### src/rtl/reservation_station_ls.sv
// In-order reservation station feeding the load/store unit: FIFO of issued memory ops,
// CDB tag snooping, and a dispatcher that sequences the Ready_to_uf / Done / Clear handshake.
module reservation_station_ls #(
    parameter int unsigned DEPTH = 4,
    parameter int unsigned TAG_W = 3
) (
    input  logic                     Clock,
    input  logic                     Reset,
    input  logic                     Issue_valid,
    output logic                     Issue_ready,
    input  logic [2:0]               Issue_op,
    input  logic [15:0]              Issue_Vj,
    input  logic [15:0]              Issue_Vk,
    input  logic [TAG_W-1:0]         Issue_Qj,
    input  logic [TAG_W-1:0]         Issue_Qk,
    input  logic [TAG_W-1:0]         Issue_tag,
    input  logic                     CDB_valid,
    input  logic [TAG_W-1:0]         CDB_tag,
    input  logic [15:0]              CDB_data,
    output logic [15:0]              A,
    output logic [15:0]              B,
    output logic [2:0]               Ufop,
    output logic                     Ready_to_uf,
    output logic                     Clear,
    output logic [TAG_W-1:0]         Exec_tag,
    input  logic                     Done,
    output logic [$clog2(DEPTH):0]   Count
);

    localparam int unsigned PTR_W = $clog2(DEPTH);
    localparam int unsigned CNT_W = PTR_W + 1;

    typedef enum logic [1:0] {
        S_IDLE    = 2'd0,
        S_EXEC    = 2'd1,
        S_RELEASE = 2'd2
    } state_t;

    state_t             state_q;

    logic               busy_q [DEPTH];
    logic [2:0]         op_q   [DEPTH];
    logic [15:0]        vj_q   [DEPTH];
    logic [15:0]        vk_q   [DEPTH];
    logic [TAG_W-1:0]   qj_q   [DEPTH];
    logic [TAG_W-1:0]   qk_q   [DEPTH];
    logic [TAG_W-1:0]   tag_q  [DEPTH];

    logic [PTR_W-1:0]   head_q;
    logic [PTR_W-1:0]   tail_q;
    logic [CNT_W-1:0]   count_q;

    logic               cdb_live;
    logic               do_issue;
    logic               do_pop;
    logic               fwd_j;
    logic               fwd_k;
    logic               head_rdy;

    // Tag 0 means "value present", so a broadcast of tag 0 must never resolve anything.
    assign cdb_live    = CDB_valid && (CDB_tag != '0);
    assign Issue_ready = (count_q < CNT_W'(DEPTH));
    assign Count       = count_q;
    assign do_issue    = Issue_valid && Issue_ready;
    assign do_pop      = (state_q == S_EXEC) && Done;
    assign fwd_j       = cdb_live && (Issue_Qj == CDB_tag);
    assign fwd_k       = cdb_live && (Issue_Qk == CDB_tag);
    assign head_rdy    = busy_q[head_q] && (qj_q[head_q] == '0) && (qk_q[head_q] == '0);

    // Entry storage, pointers and occupancy; the issued slot is never busy, so snoop and issue never collide.
    always_ff @(posedge Clock or posedge Reset) begin
        if (Reset) begin
            head_q  <= '0;
            tail_q  <= '0;
            count_q <= '0;
            for (int unsigned i = 0; i < DEPTH; i++) begin
                busy_q[i] <= 1'b0;
                op_q[i]   <= '0;
                vj_q[i]   <= '0;
                vk_q[i]   <= '0;
                qj_q[i]   <= '0;
                qk_q[i]   <= '0;
                tag_q[i]  <= '0;
            end
        end else begin
            for (int unsigned i = 0; i < DEPTH; i++) begin
                if (busy_q[i] && cdb_live) begin
                    if (qj_q[i] == CDB_tag) begin
                        vj_q[i] <= CDB_data;
                        qj_q[i] <= '0;
                    end
                    if (qk_q[i] == CDB_tag) begin
                        vk_q[i] <= CDB_data;
                        qk_q[i] <= '0;
                    end
                end
            end

            if (do_pop) begin
                busy_q[head_q] <= 1'b0;
                head_q         <= head_q + PTR_W'(1);
            end

            if (do_issue) begin
                busy_q[tail_q] <= 1'b1;
                op_q[tail_q]   <= Issue_op;
                tag_q[tail_q]  <= Issue_tag;
                vj_q[tail_q]   <= fwd_j ? CDB_data : Issue_Vj;
                vk_q[tail_q]   <= fwd_k ? CDB_data : Issue_Vk;
                qj_q[tail_q]   <= fwd_j ? '0 : Issue_Qj;
                qk_q[tail_q]   <= fwd_k ? '0 : Issue_Qk;
                tail_q         <= tail_q + PTR_W'(1);
            end

            case ({do_issue, do_pop})
                2'b10:   count_q <= count_q + CNT_W'(1);
                2'b01:   count_q <= count_q - CNT_W'(1);
                default: count_q <= count_q;
            endcase
        end
    end

    // Dispatcher: only the FIFO head may go to the unit, which keeps loads and stores in program order.
    always_ff @(posedge Clock or posedge Reset) begin
        if (Reset) begin
            state_q     <= S_IDLE;
            A           <= '0;
            B           <= '0;
            Ufop        <= '0;
            Exec_tag    <= '0;
            Ready_to_uf <= 1'b0;
            Clear       <= 1'b0;
        end else begin
            case (state_q)
                S_IDLE: begin
                    Clear <= 1'b0;
                    if (head_rdy) begin
                        A           <= vj_q[head_q];
                        B           <= vk_q[head_q];
                        Ufop        <= op_q[head_q];
                        Exec_tag    <= tag_q[head_q];
                        Ready_to_uf <= 1'b1;
                        state_q     <= S_EXEC;
                    end
                end
                S_EXEC: begin
                    if (Done) begin
                        Ready_to_uf <= 1'b0;
                        Clear       <= 1'b1;
                        state_q     <= S_RELEASE;
                    end
                end
                S_RELEASE: begin
                    Clear   <= 1'b0;
                    state_q <= S_IDLE;
                end
                default: begin
                    Ready_to_uf <= 1'b0;
                    Clear       <= 1'b0;
                    state_q     <= S_IDLE;
                end
            endcase
        end
    end

endmodule

### config.mk
export PLATFORM = ihp-sg13g2
export DESIGN_NAME = reservation_station_ls
export DESIGN_NICKNAME = d
export VERILOG_FILES = /design/src/rtl/reservation_station_ls.sv
export SDC_FILE = /design/constraint.sdc
export NUM_CORES = 1
export LEC_CHECK = 0
export ABC_AREA = 1
export BUFFER_PORTS_ARGS = -buffer_cell sg13g2_buf_2
export CAP_MARGIN = 30
export CORE_UTILIZATION = 55
export DETAILED_ROUTE_END_ITERATION = 7
export HOLD_SLACK_MARGIN = 0.15
export PLACE_DENSITY = 0.76
export SLEW_MARGIN = 10
export SYNTH_ARGS = -nofsm -noshare
export SYNTH_HDL_FRONTEND = slang
export SYNTH_SLANG_ARGS = --single-unit
### constraint.sdc
create_clock -name Clock -period 5.2 [get_ports Clock]
set_clock_uncertainty 0.05 [all_clocks]
set_input_delay 0.52 -clock Clock [delete_from_list [all_inputs] [get_ports Clock]]
set_output_delay 0.52 -clock Clock [all_outputs]
set_load 0.01 [all_outputs]
# Word-level counts from Yosys, hierarchy flattened
# Cells that the tools add are included.
# classes
reduce_logical	21
n_addsub	4
n_eq_ne	16
bitwise_logic	6
n_lt_le_gt_ge	5
muxes	86
# op_table
cell	count
$mux 16	23
$bwmux 64	2
$mux 64	2
$mux 3	27
$bmux 16 s2	2
$bwmux 12	4
$demux 16 s2	1
$eq 3x3->1	10
$bmux 3 s2	4
$mux 12	2
$logic_and 1x1->1	13
$mux 1	8
$mux 4	2
$demux 3 s2	1
$ge 3x3->1 const B	2
$logic_not 3->1	2
$lt 3x1->1 const B	2
$not 2->3	2
$pmux 3 s2	1
$add 2x1->2 const B	2
$and 4x4->4	1
$demux 1 s2	2
$eq 2x1->1 const B	2
$eq 2x2->1 const B	2
16 further kinds	19
# totals
word_cells	176
register_bits	229
output_inout_bits	44

# Depth between registers and ports, before layout
# Gate-level depths: netlist (run 1).
# logic_depth
depth_word	10
depth_mapped	12

# Worst setup path after synthesis (run 1)
# OpenSTA, ideal clock, no wires.
# synth_path
path_type	input to register
startpoint	input CDB_tag[0]
endpoint	register qj_q[10] in the netlist's numbering
required_ps	5026
arrival_ps	1261
stages	9
slack_ps	3766
cell_sequence	buf_16 > xor2_1 > nor2_2 > nand2_2 > buf_8 > buf_8 > buf_8 > nand3_1 > o21ai_1
# synth_between
elab_chain_cells	6
word_cells_on_any_way	11
cone_classes	eq/ne (2); mux (5); reduce/logical (4)
# synth_rtl
item	line	text
start: declaration	18	input logic [TAG_W-1:0] CDB_tag,
$reduce_bool 3->1	61	assign cdb_live = CDB_valid && (CDB_tag != '0);
$logic_and 1x1->1	61	
$logic_and 1x1->1, on equally long branches	87, 66	
$mux 3, on equally long branches	87, 110	
$bwmux 12	110	qj_q[tail_q] <= fwd_j ? '0 : Issue_Qj;
$mux 12 *	104	if (do_issue) begin
end signal: indexed assignment	110	
end: declaration	45	logic [TAG_W-1:0] qj_q [DEPTH];
# Every way passes the cells marked *; elsewhere a longest branch is shown, timed or not.
# A chain may end at the register's enable or synchronous reset.

# Worst setup path in the final report (run 1)
# layout_path
startpoint	input Issue_valid
endpoint	register vk_q[5] in the netlist's numbering
# layout_between
elab_chain_cells	2
# layout_rtl
item	line	text
start: declaration	9	input logic Issue_valid,
$logic_and 1x1->1	64	assign do_issue = Issue_valid && Issue_ready;
$mux 64	104	
end signal: indexed assignment	93	vk_q[i] <= CDB_data;
end signal: indexed assignment	109	vk_q[tail_q] <= fwd_k ? CDB_data : Issue_Vk;
end: declaration	44	logic [15:0] vk_q [DEPTH];
# Every way passes these cells.

==> results.toml, run 1 <==
[status]
outcome = "complete, no violations"

[critical_path]
regToRegSetupSlack_ns = 2.90
arrival_ns = 2.50
cp-start-kind = "input port"
crit_top_cell = "buf_1"
r2r-start = "Count[2]"
worst-path-buf-inv = 8
r2r_end = "vk_q[5]"
slowest_stage = "nand2_1"
crit_fanout = 8
path_cells = "buf_2 > nand2_1 > nor3_2 > buf_1 > buf_1 > buf_1 > buf_1 > buf_1 > buf_1 > buf_1 > nor3_1 > nor2b_1 > nand2_1"
critPathCaptureType = "flip-flop"
critPathTopFamily = "buffers and inverters"
crit_path_max_incr_delay_ns = 0.26
crit_required_ns = 5.33
setup.worst_path.class = "in -> reg"
reg2regPathDepth = 13

[timing]
grt_setup_unrepaired = "no"
tns_ns = 0
relSlewSlack_pct = 87.8
fin_crit_ns = 2.36
layout_worst_path_cycle_share_pct = 45.5
hold_viol_final = 0
setup_ws_ns = 2.84
drv_slew = 0
clock.fmax_mhz = 423
setup_viol = 0
drv_fanout = 0
worstMarginPinSlew_ns = 0.306
holdWs_ns = 0.234

[drt]
drc = 0
wire_per_inst_um = 28.7
viasPerCell = 6.36
drt_wl_total_mm = 56.5
ant_nets = 0
first_pass_iters = 5
vias = 12500
drtIter0Drc = 857

[synthesis]
synth_seq_cells = 229
ys.warnings.count = 1
syn_avg_cell_area_um2 = 14.4
yosysSeqAreaShare_pct = 44.7
yosysTopAreaCellShare_pct = 44.7
yosysTopAreaCell = "dfrbpq_1"
synth.net_count = 1808
synthCells = 1740
synth_cell_types = 25
yosys-top-cells-area = "dfrbpq_1 (45%), nand2_1 (10%), nand3_1 (8.7%)"
netlist_area_um2 = 25100
ys_top_cells_by_count = "nand2_1 (353), nand3_1 (241), dfrbpq_1 (229)"
synth_most_common_cell = "nand2_1"
synth_top_flop_cell = "dfrbpq_1"

[place]
dp_worst_setup_slack_ns = 2.63
port_buffers = 111
place_area_um2 = 25600
place_congestion = 0.510
placedCellCount = 1930
place_hpwl_mm = 44.1

[clocking]
hold_buffers = 0
clock_tree.root_cell = "buf_8"
clkSinkCount = 229
worstSkewPairLatency_ns = 0.30
cts_resized = 0
tritoncts = "done"
postCtsSetupBuffers = 0
clockBufferDepth = 3
numCtsBuffers = 38
h-tree-depth = 3
path_clk_slew_ns = 0.03

[grt]
grt_max_degree = 9
grt_pass1_wl_mm = 87.1
grt_pass1_vias = 12400
overflow = 0
track_usage_pct = 12.0
antenna_found_initial = 0

[worst_hold_path]
hp-class = "reg -> reg"
hold_start = "Exec_tag[0]"
whs_endpoint = "Exec_tag[0]"
worstHoldPathCells = 2

[die]
io_pins = 112
dieArea_um2 = 61900
start_util_pct = 55.7
nWellTaps = 0
die_x_um = 249
row_count = 56
core_area_um2 = 45100
dieHeight_um = 249

[finish]
nets = 2038
antenna_cells = 0
design_area_um2 = 27300
area_growth_pct = 8.80
drive_gt1_share_pct = 12.5
stdcell_count = 1972

[power]
ir_drop_mv = 8.29
p_leak_nw = 1250
p_per_area_nw_per_um2 = 275

[run]
cap_violations = 0
==> report_power, final <==
part / switching, W / internal [W]
registers: 0.000341 / 0.00354
clock network: 0.000546 / 0.00103
logic: 0.00122 / 0.000832
total: 0.00211 / 0.00540
==> layer usage <==
layer | GRT usage, % | vias to the layer above | share of wire [%] | routed length, um
Metal5 | 0 | - | 0.027 | 15
Metal4 | 0.458 | 5 | 5.9 | 3330
Metal3 | 17.5 | 481 | 41 | 23300
Metal2 | 31.5 | 5784 | 53 | 29900
Metal1 | - | 6272 | - | -
==> kinds of logic after synthesis <==
logic type | count (synthesis) | share of synthesized area (%)
buffers and inverters | 299 | 11.6
AOI/OAI and AO/OA | 118 | 4.82
and+or+nand+nor | 1034 | 35.1
DFF | 229 | 44.7
muxes | 25 | 1.81
xor gates and xnor gates | 35 | 2.02
==> area by class of cell <==
cell class / count / area, um^2
sequential: 229 / 11200
inverter: 187 / 1040
timing repair buffer: 302 / 2390
fill: 2470 / 17800
clock buffer: 42 / 1690
multi-input combinational: 1212 / 11000
==> cells in the final DEF (no fill, tap or decap) <==
cell type,n
inv_2,14
buf_16,32
nor2_1,80
dfrbpq_1,229
nand2_1,353
nor3_2,4
nor3_1,129
buf_2,111
buf_8,10
o21ai_1,41
nor2b_1,132
nand4_1,1
mux2_1,25
inv_1,173
a21oi_2,1
xnor2_1,28
nand3_1,241
nand2_2,46
nand2b_1,19
nand2b_2,15
buf_1,191
nor2_2,14
a22oi_1,76
xor2_1,7
==> worst min-delay path: cells and delay by family (launching register included) <==
family	cells	cell delay, ns
flip-flops	1	0.18
AND/OR/NAND/NOR	2	0.07
==> through the flow <==
stage | total power (W) | util, %
global route | 0.00789 | 60.6
CTS | 0.00750 | 60.6
detailed placement | 0.00591 | 56.8
finish | 0.00751 | 60.6
floorplan | 0.00539 | -
global placement | 0.00583 | 56.8
==> worst max path at each step <==
stage,start,end,slack [ns],depth (start not counted)
2_1_floorplan,Reset,A[0],0.55,1
3_3_place_gp,Issue_valid,vk_q[5],2.74,13
3_5_place_dp,Issue_valid,vk_q[5],2.63,13
4_1_cts,Issue_valid,vk_q[5],2.93,13
5_1_grt,Issue_valid,vk_q[5],2.79,13
6_report,Issue_valid,vk_q[5],2.84,13
==> sequential cells by signal, indices dropped and copies added, names as in the netlist, 4 cells and up <==
register and flops:
vk_q 64, vj_q 64, qj_q 12, B 16, qk_q 12, tag_q 12, op_q 12, A 16
busy_q 4
No activity file was read; power rests on OpenSTA's default activity.
==> run 2: changes to the inputs <==
==> constraint.sdc (replaced) <==
create_clock -name Clock -period 2.4 [get_ports Clock]
set_clock_uncertainty 0.05 [all_clocks]
set_input_delay 0.24 -clock Clock [delete_from_list [all_inputs] [get_ports Clock]]
set_output_delay 0.24 -clock Clock [all_outputs]
set_load 0.01 [all_outputs]
==> run 2 against run 1 <==
Compared with the run above: sequential power rose by 120%; register-to-register slack lost 2.4 ns; via count up 2.3%; largest cell class unchanged; largest power group unchanged.
==> results.toml, run 2 (synthesis results as in run 1) <==
[status]
outcome = "complete, no violations"

[worst_hold_path]
hold_start = "Issue_Vj[2]"
worstHoldPathCells = 4
hp-class = "in -> reg"

[grt]
grt_max_degree = 9
grt_pass1_vias = 12300
track_usage_pct = 12.1
overflow = 0
antenna_found_initial = 0
grt_pass1_wl_mm = 87.5

[place]
place_hpwl_mm = 44.3
placedCellCount = 1940
place_congestion = 0.500
port_buffers = 111

[critical_path]
r2r-start = "head_q[0]"
setup.worst_path.class = "in -> reg"
reg2regPathDepth = 9
crit_required_ns = 2.52
cp-start-kind = "input port"
crit_fanout = 8
arrival_ns = 2.07
critPathLaunch = "Issue_valid"
critPathCaptureType = "flip-flop"

[drt]
route.metal3.wl_mm = 23.0
topRoutingLayerUsed = "Metal5"
viasPerCell = 6.43
drtIter0Drc = 902
metal4_length_mm = 4.25
wire_per_inst_um = 28.7
drc = 0
first_pass_iters = 5
ant_nets = 0
wl_metal2_mm = 29.9
vias = 12800
drt_wl_total_mm = 57.2

[clocking]
numCtsBuffers = 38
postCtsSetupBuffers = 0
worstSkewPairLatency_ns = 0.30
clock_tree.root_cell = "buf_8"
h-tree-depth = 3
clockBufferDepth = 3
cts_resized = 0
path_clk_slew_ns = 0.02
tritoncts = "done"
clkSinkCount = 229

[timing]
clock.fmax_mhz = 513
drv_fanout = 0
setup_viol = 0
drv_slew = 0
layout_worst_path_cycle_share_pct = 81.3
hold_viol_final = 0
fin_crit_ns = 1.95
tns_ns = 0
worstMarginPinSlew_ns = 0.329
grt_setup_unrepaired = "no"
relSlewSlack_pct = 86.9

[power]
p_per_area_nw_per_um2 = 590
p_leak_nw = 1240
total_power_w = 0.0163
ir_drop_mv = 17.6

[finish]
layout_commonest_cell = "nand2_1"
nets = 2062
final_core_util_pct = 61.3
antenna_cells = 0
stdcell_count = 1996
drive_gt1_share_pct = 13.0
reg_top3 = "vj_q: 64 flops, vk_q: 64 flops"
area_growth_pct = 10.1
num-fill-cells = 2410
layout_common_cells = "nand2_1 (353), nand3_1 (241), dfrbpq_1 (229)"

[die]
io_pins = 112
dieHeight_um = 249
start_util_pct = 55.7
nWellTaps = 0
row_count = 56
dieArea_um2 = 61900
core_area_um2 = 45100
die_x_um = 249

[run]
cap_violations = 0
run 2: cell type report:
| class | count | area, um^2 | share of cell area [%] |
|---|---|---|---|
| flip-flops and latches | 229 | 11200 | 40.5 |
| multi-input cells | 1212 | 11000 | 39.7 |
| repair buffers | 326 | 2720 | 9.84 |
| clock buffers | 42 | 1690 | 6.10 |
| inverters | 187 | 1050 | 3.79 |
run 2: per-layer routing:
layer	global-route usage, %	vias up
Metal4	0.789	9
Metal1	-	6321
Metal2	32.1	5915
Metal3	17.2	591
Metal5	0.0169	-
run 2: path summary, 6_finish.rpt:
| kind | to | slack (ns) |
|---|---|---|
| setup / recovery | vk_q[36] | 0.45 |
| hold / removal | vj_q[2] | 0.20 |
| setup reg to reg | B[7] | 0.53 |
| hold reg to reg | Ufop[0] | 0.23 |
| max in group asynchronous | vk_q[24] | 1.41 |
| min in group asynchronous | Exec_tag[2] | 0.30 |
run 2: power breakdown:
group          internal (W)  switching, W
registers           0.00766      0.000698
clock network       0.00224       0.00117
logic               0.00183       0.00272
total                0.0117       0.00459
run 2: repair_timing:
action                                  in CTS  in global routing
endpoints found under the setup margin       0                  0
endpoints found under the hold margin       51                  0
hold buffers                                14                  0
run 2: through the flow:
stage               area [um^2]  hold slack (ns)  setup WS, ns
floorplan                 25100            0.226         0.895
global placement          25800            0.225         0.538
detailed placement        25800            0.229         0.513
CTS                       27700            0.176         0.495
global route              27700            0.184         0.336
finish                    27700            0.204         0.449
run 2: worst max-delay path: stages:
cell           delay [ns]
dlygate4sd3_1        0.35
buf_2                0.08
nand2_1              0.27
nor3_2               0.29
buf_2                0.19
buf_1                0.22
buf_1                0.23
nor3_1               0.08
nor2b_1              0.07
nand2_1              0.05
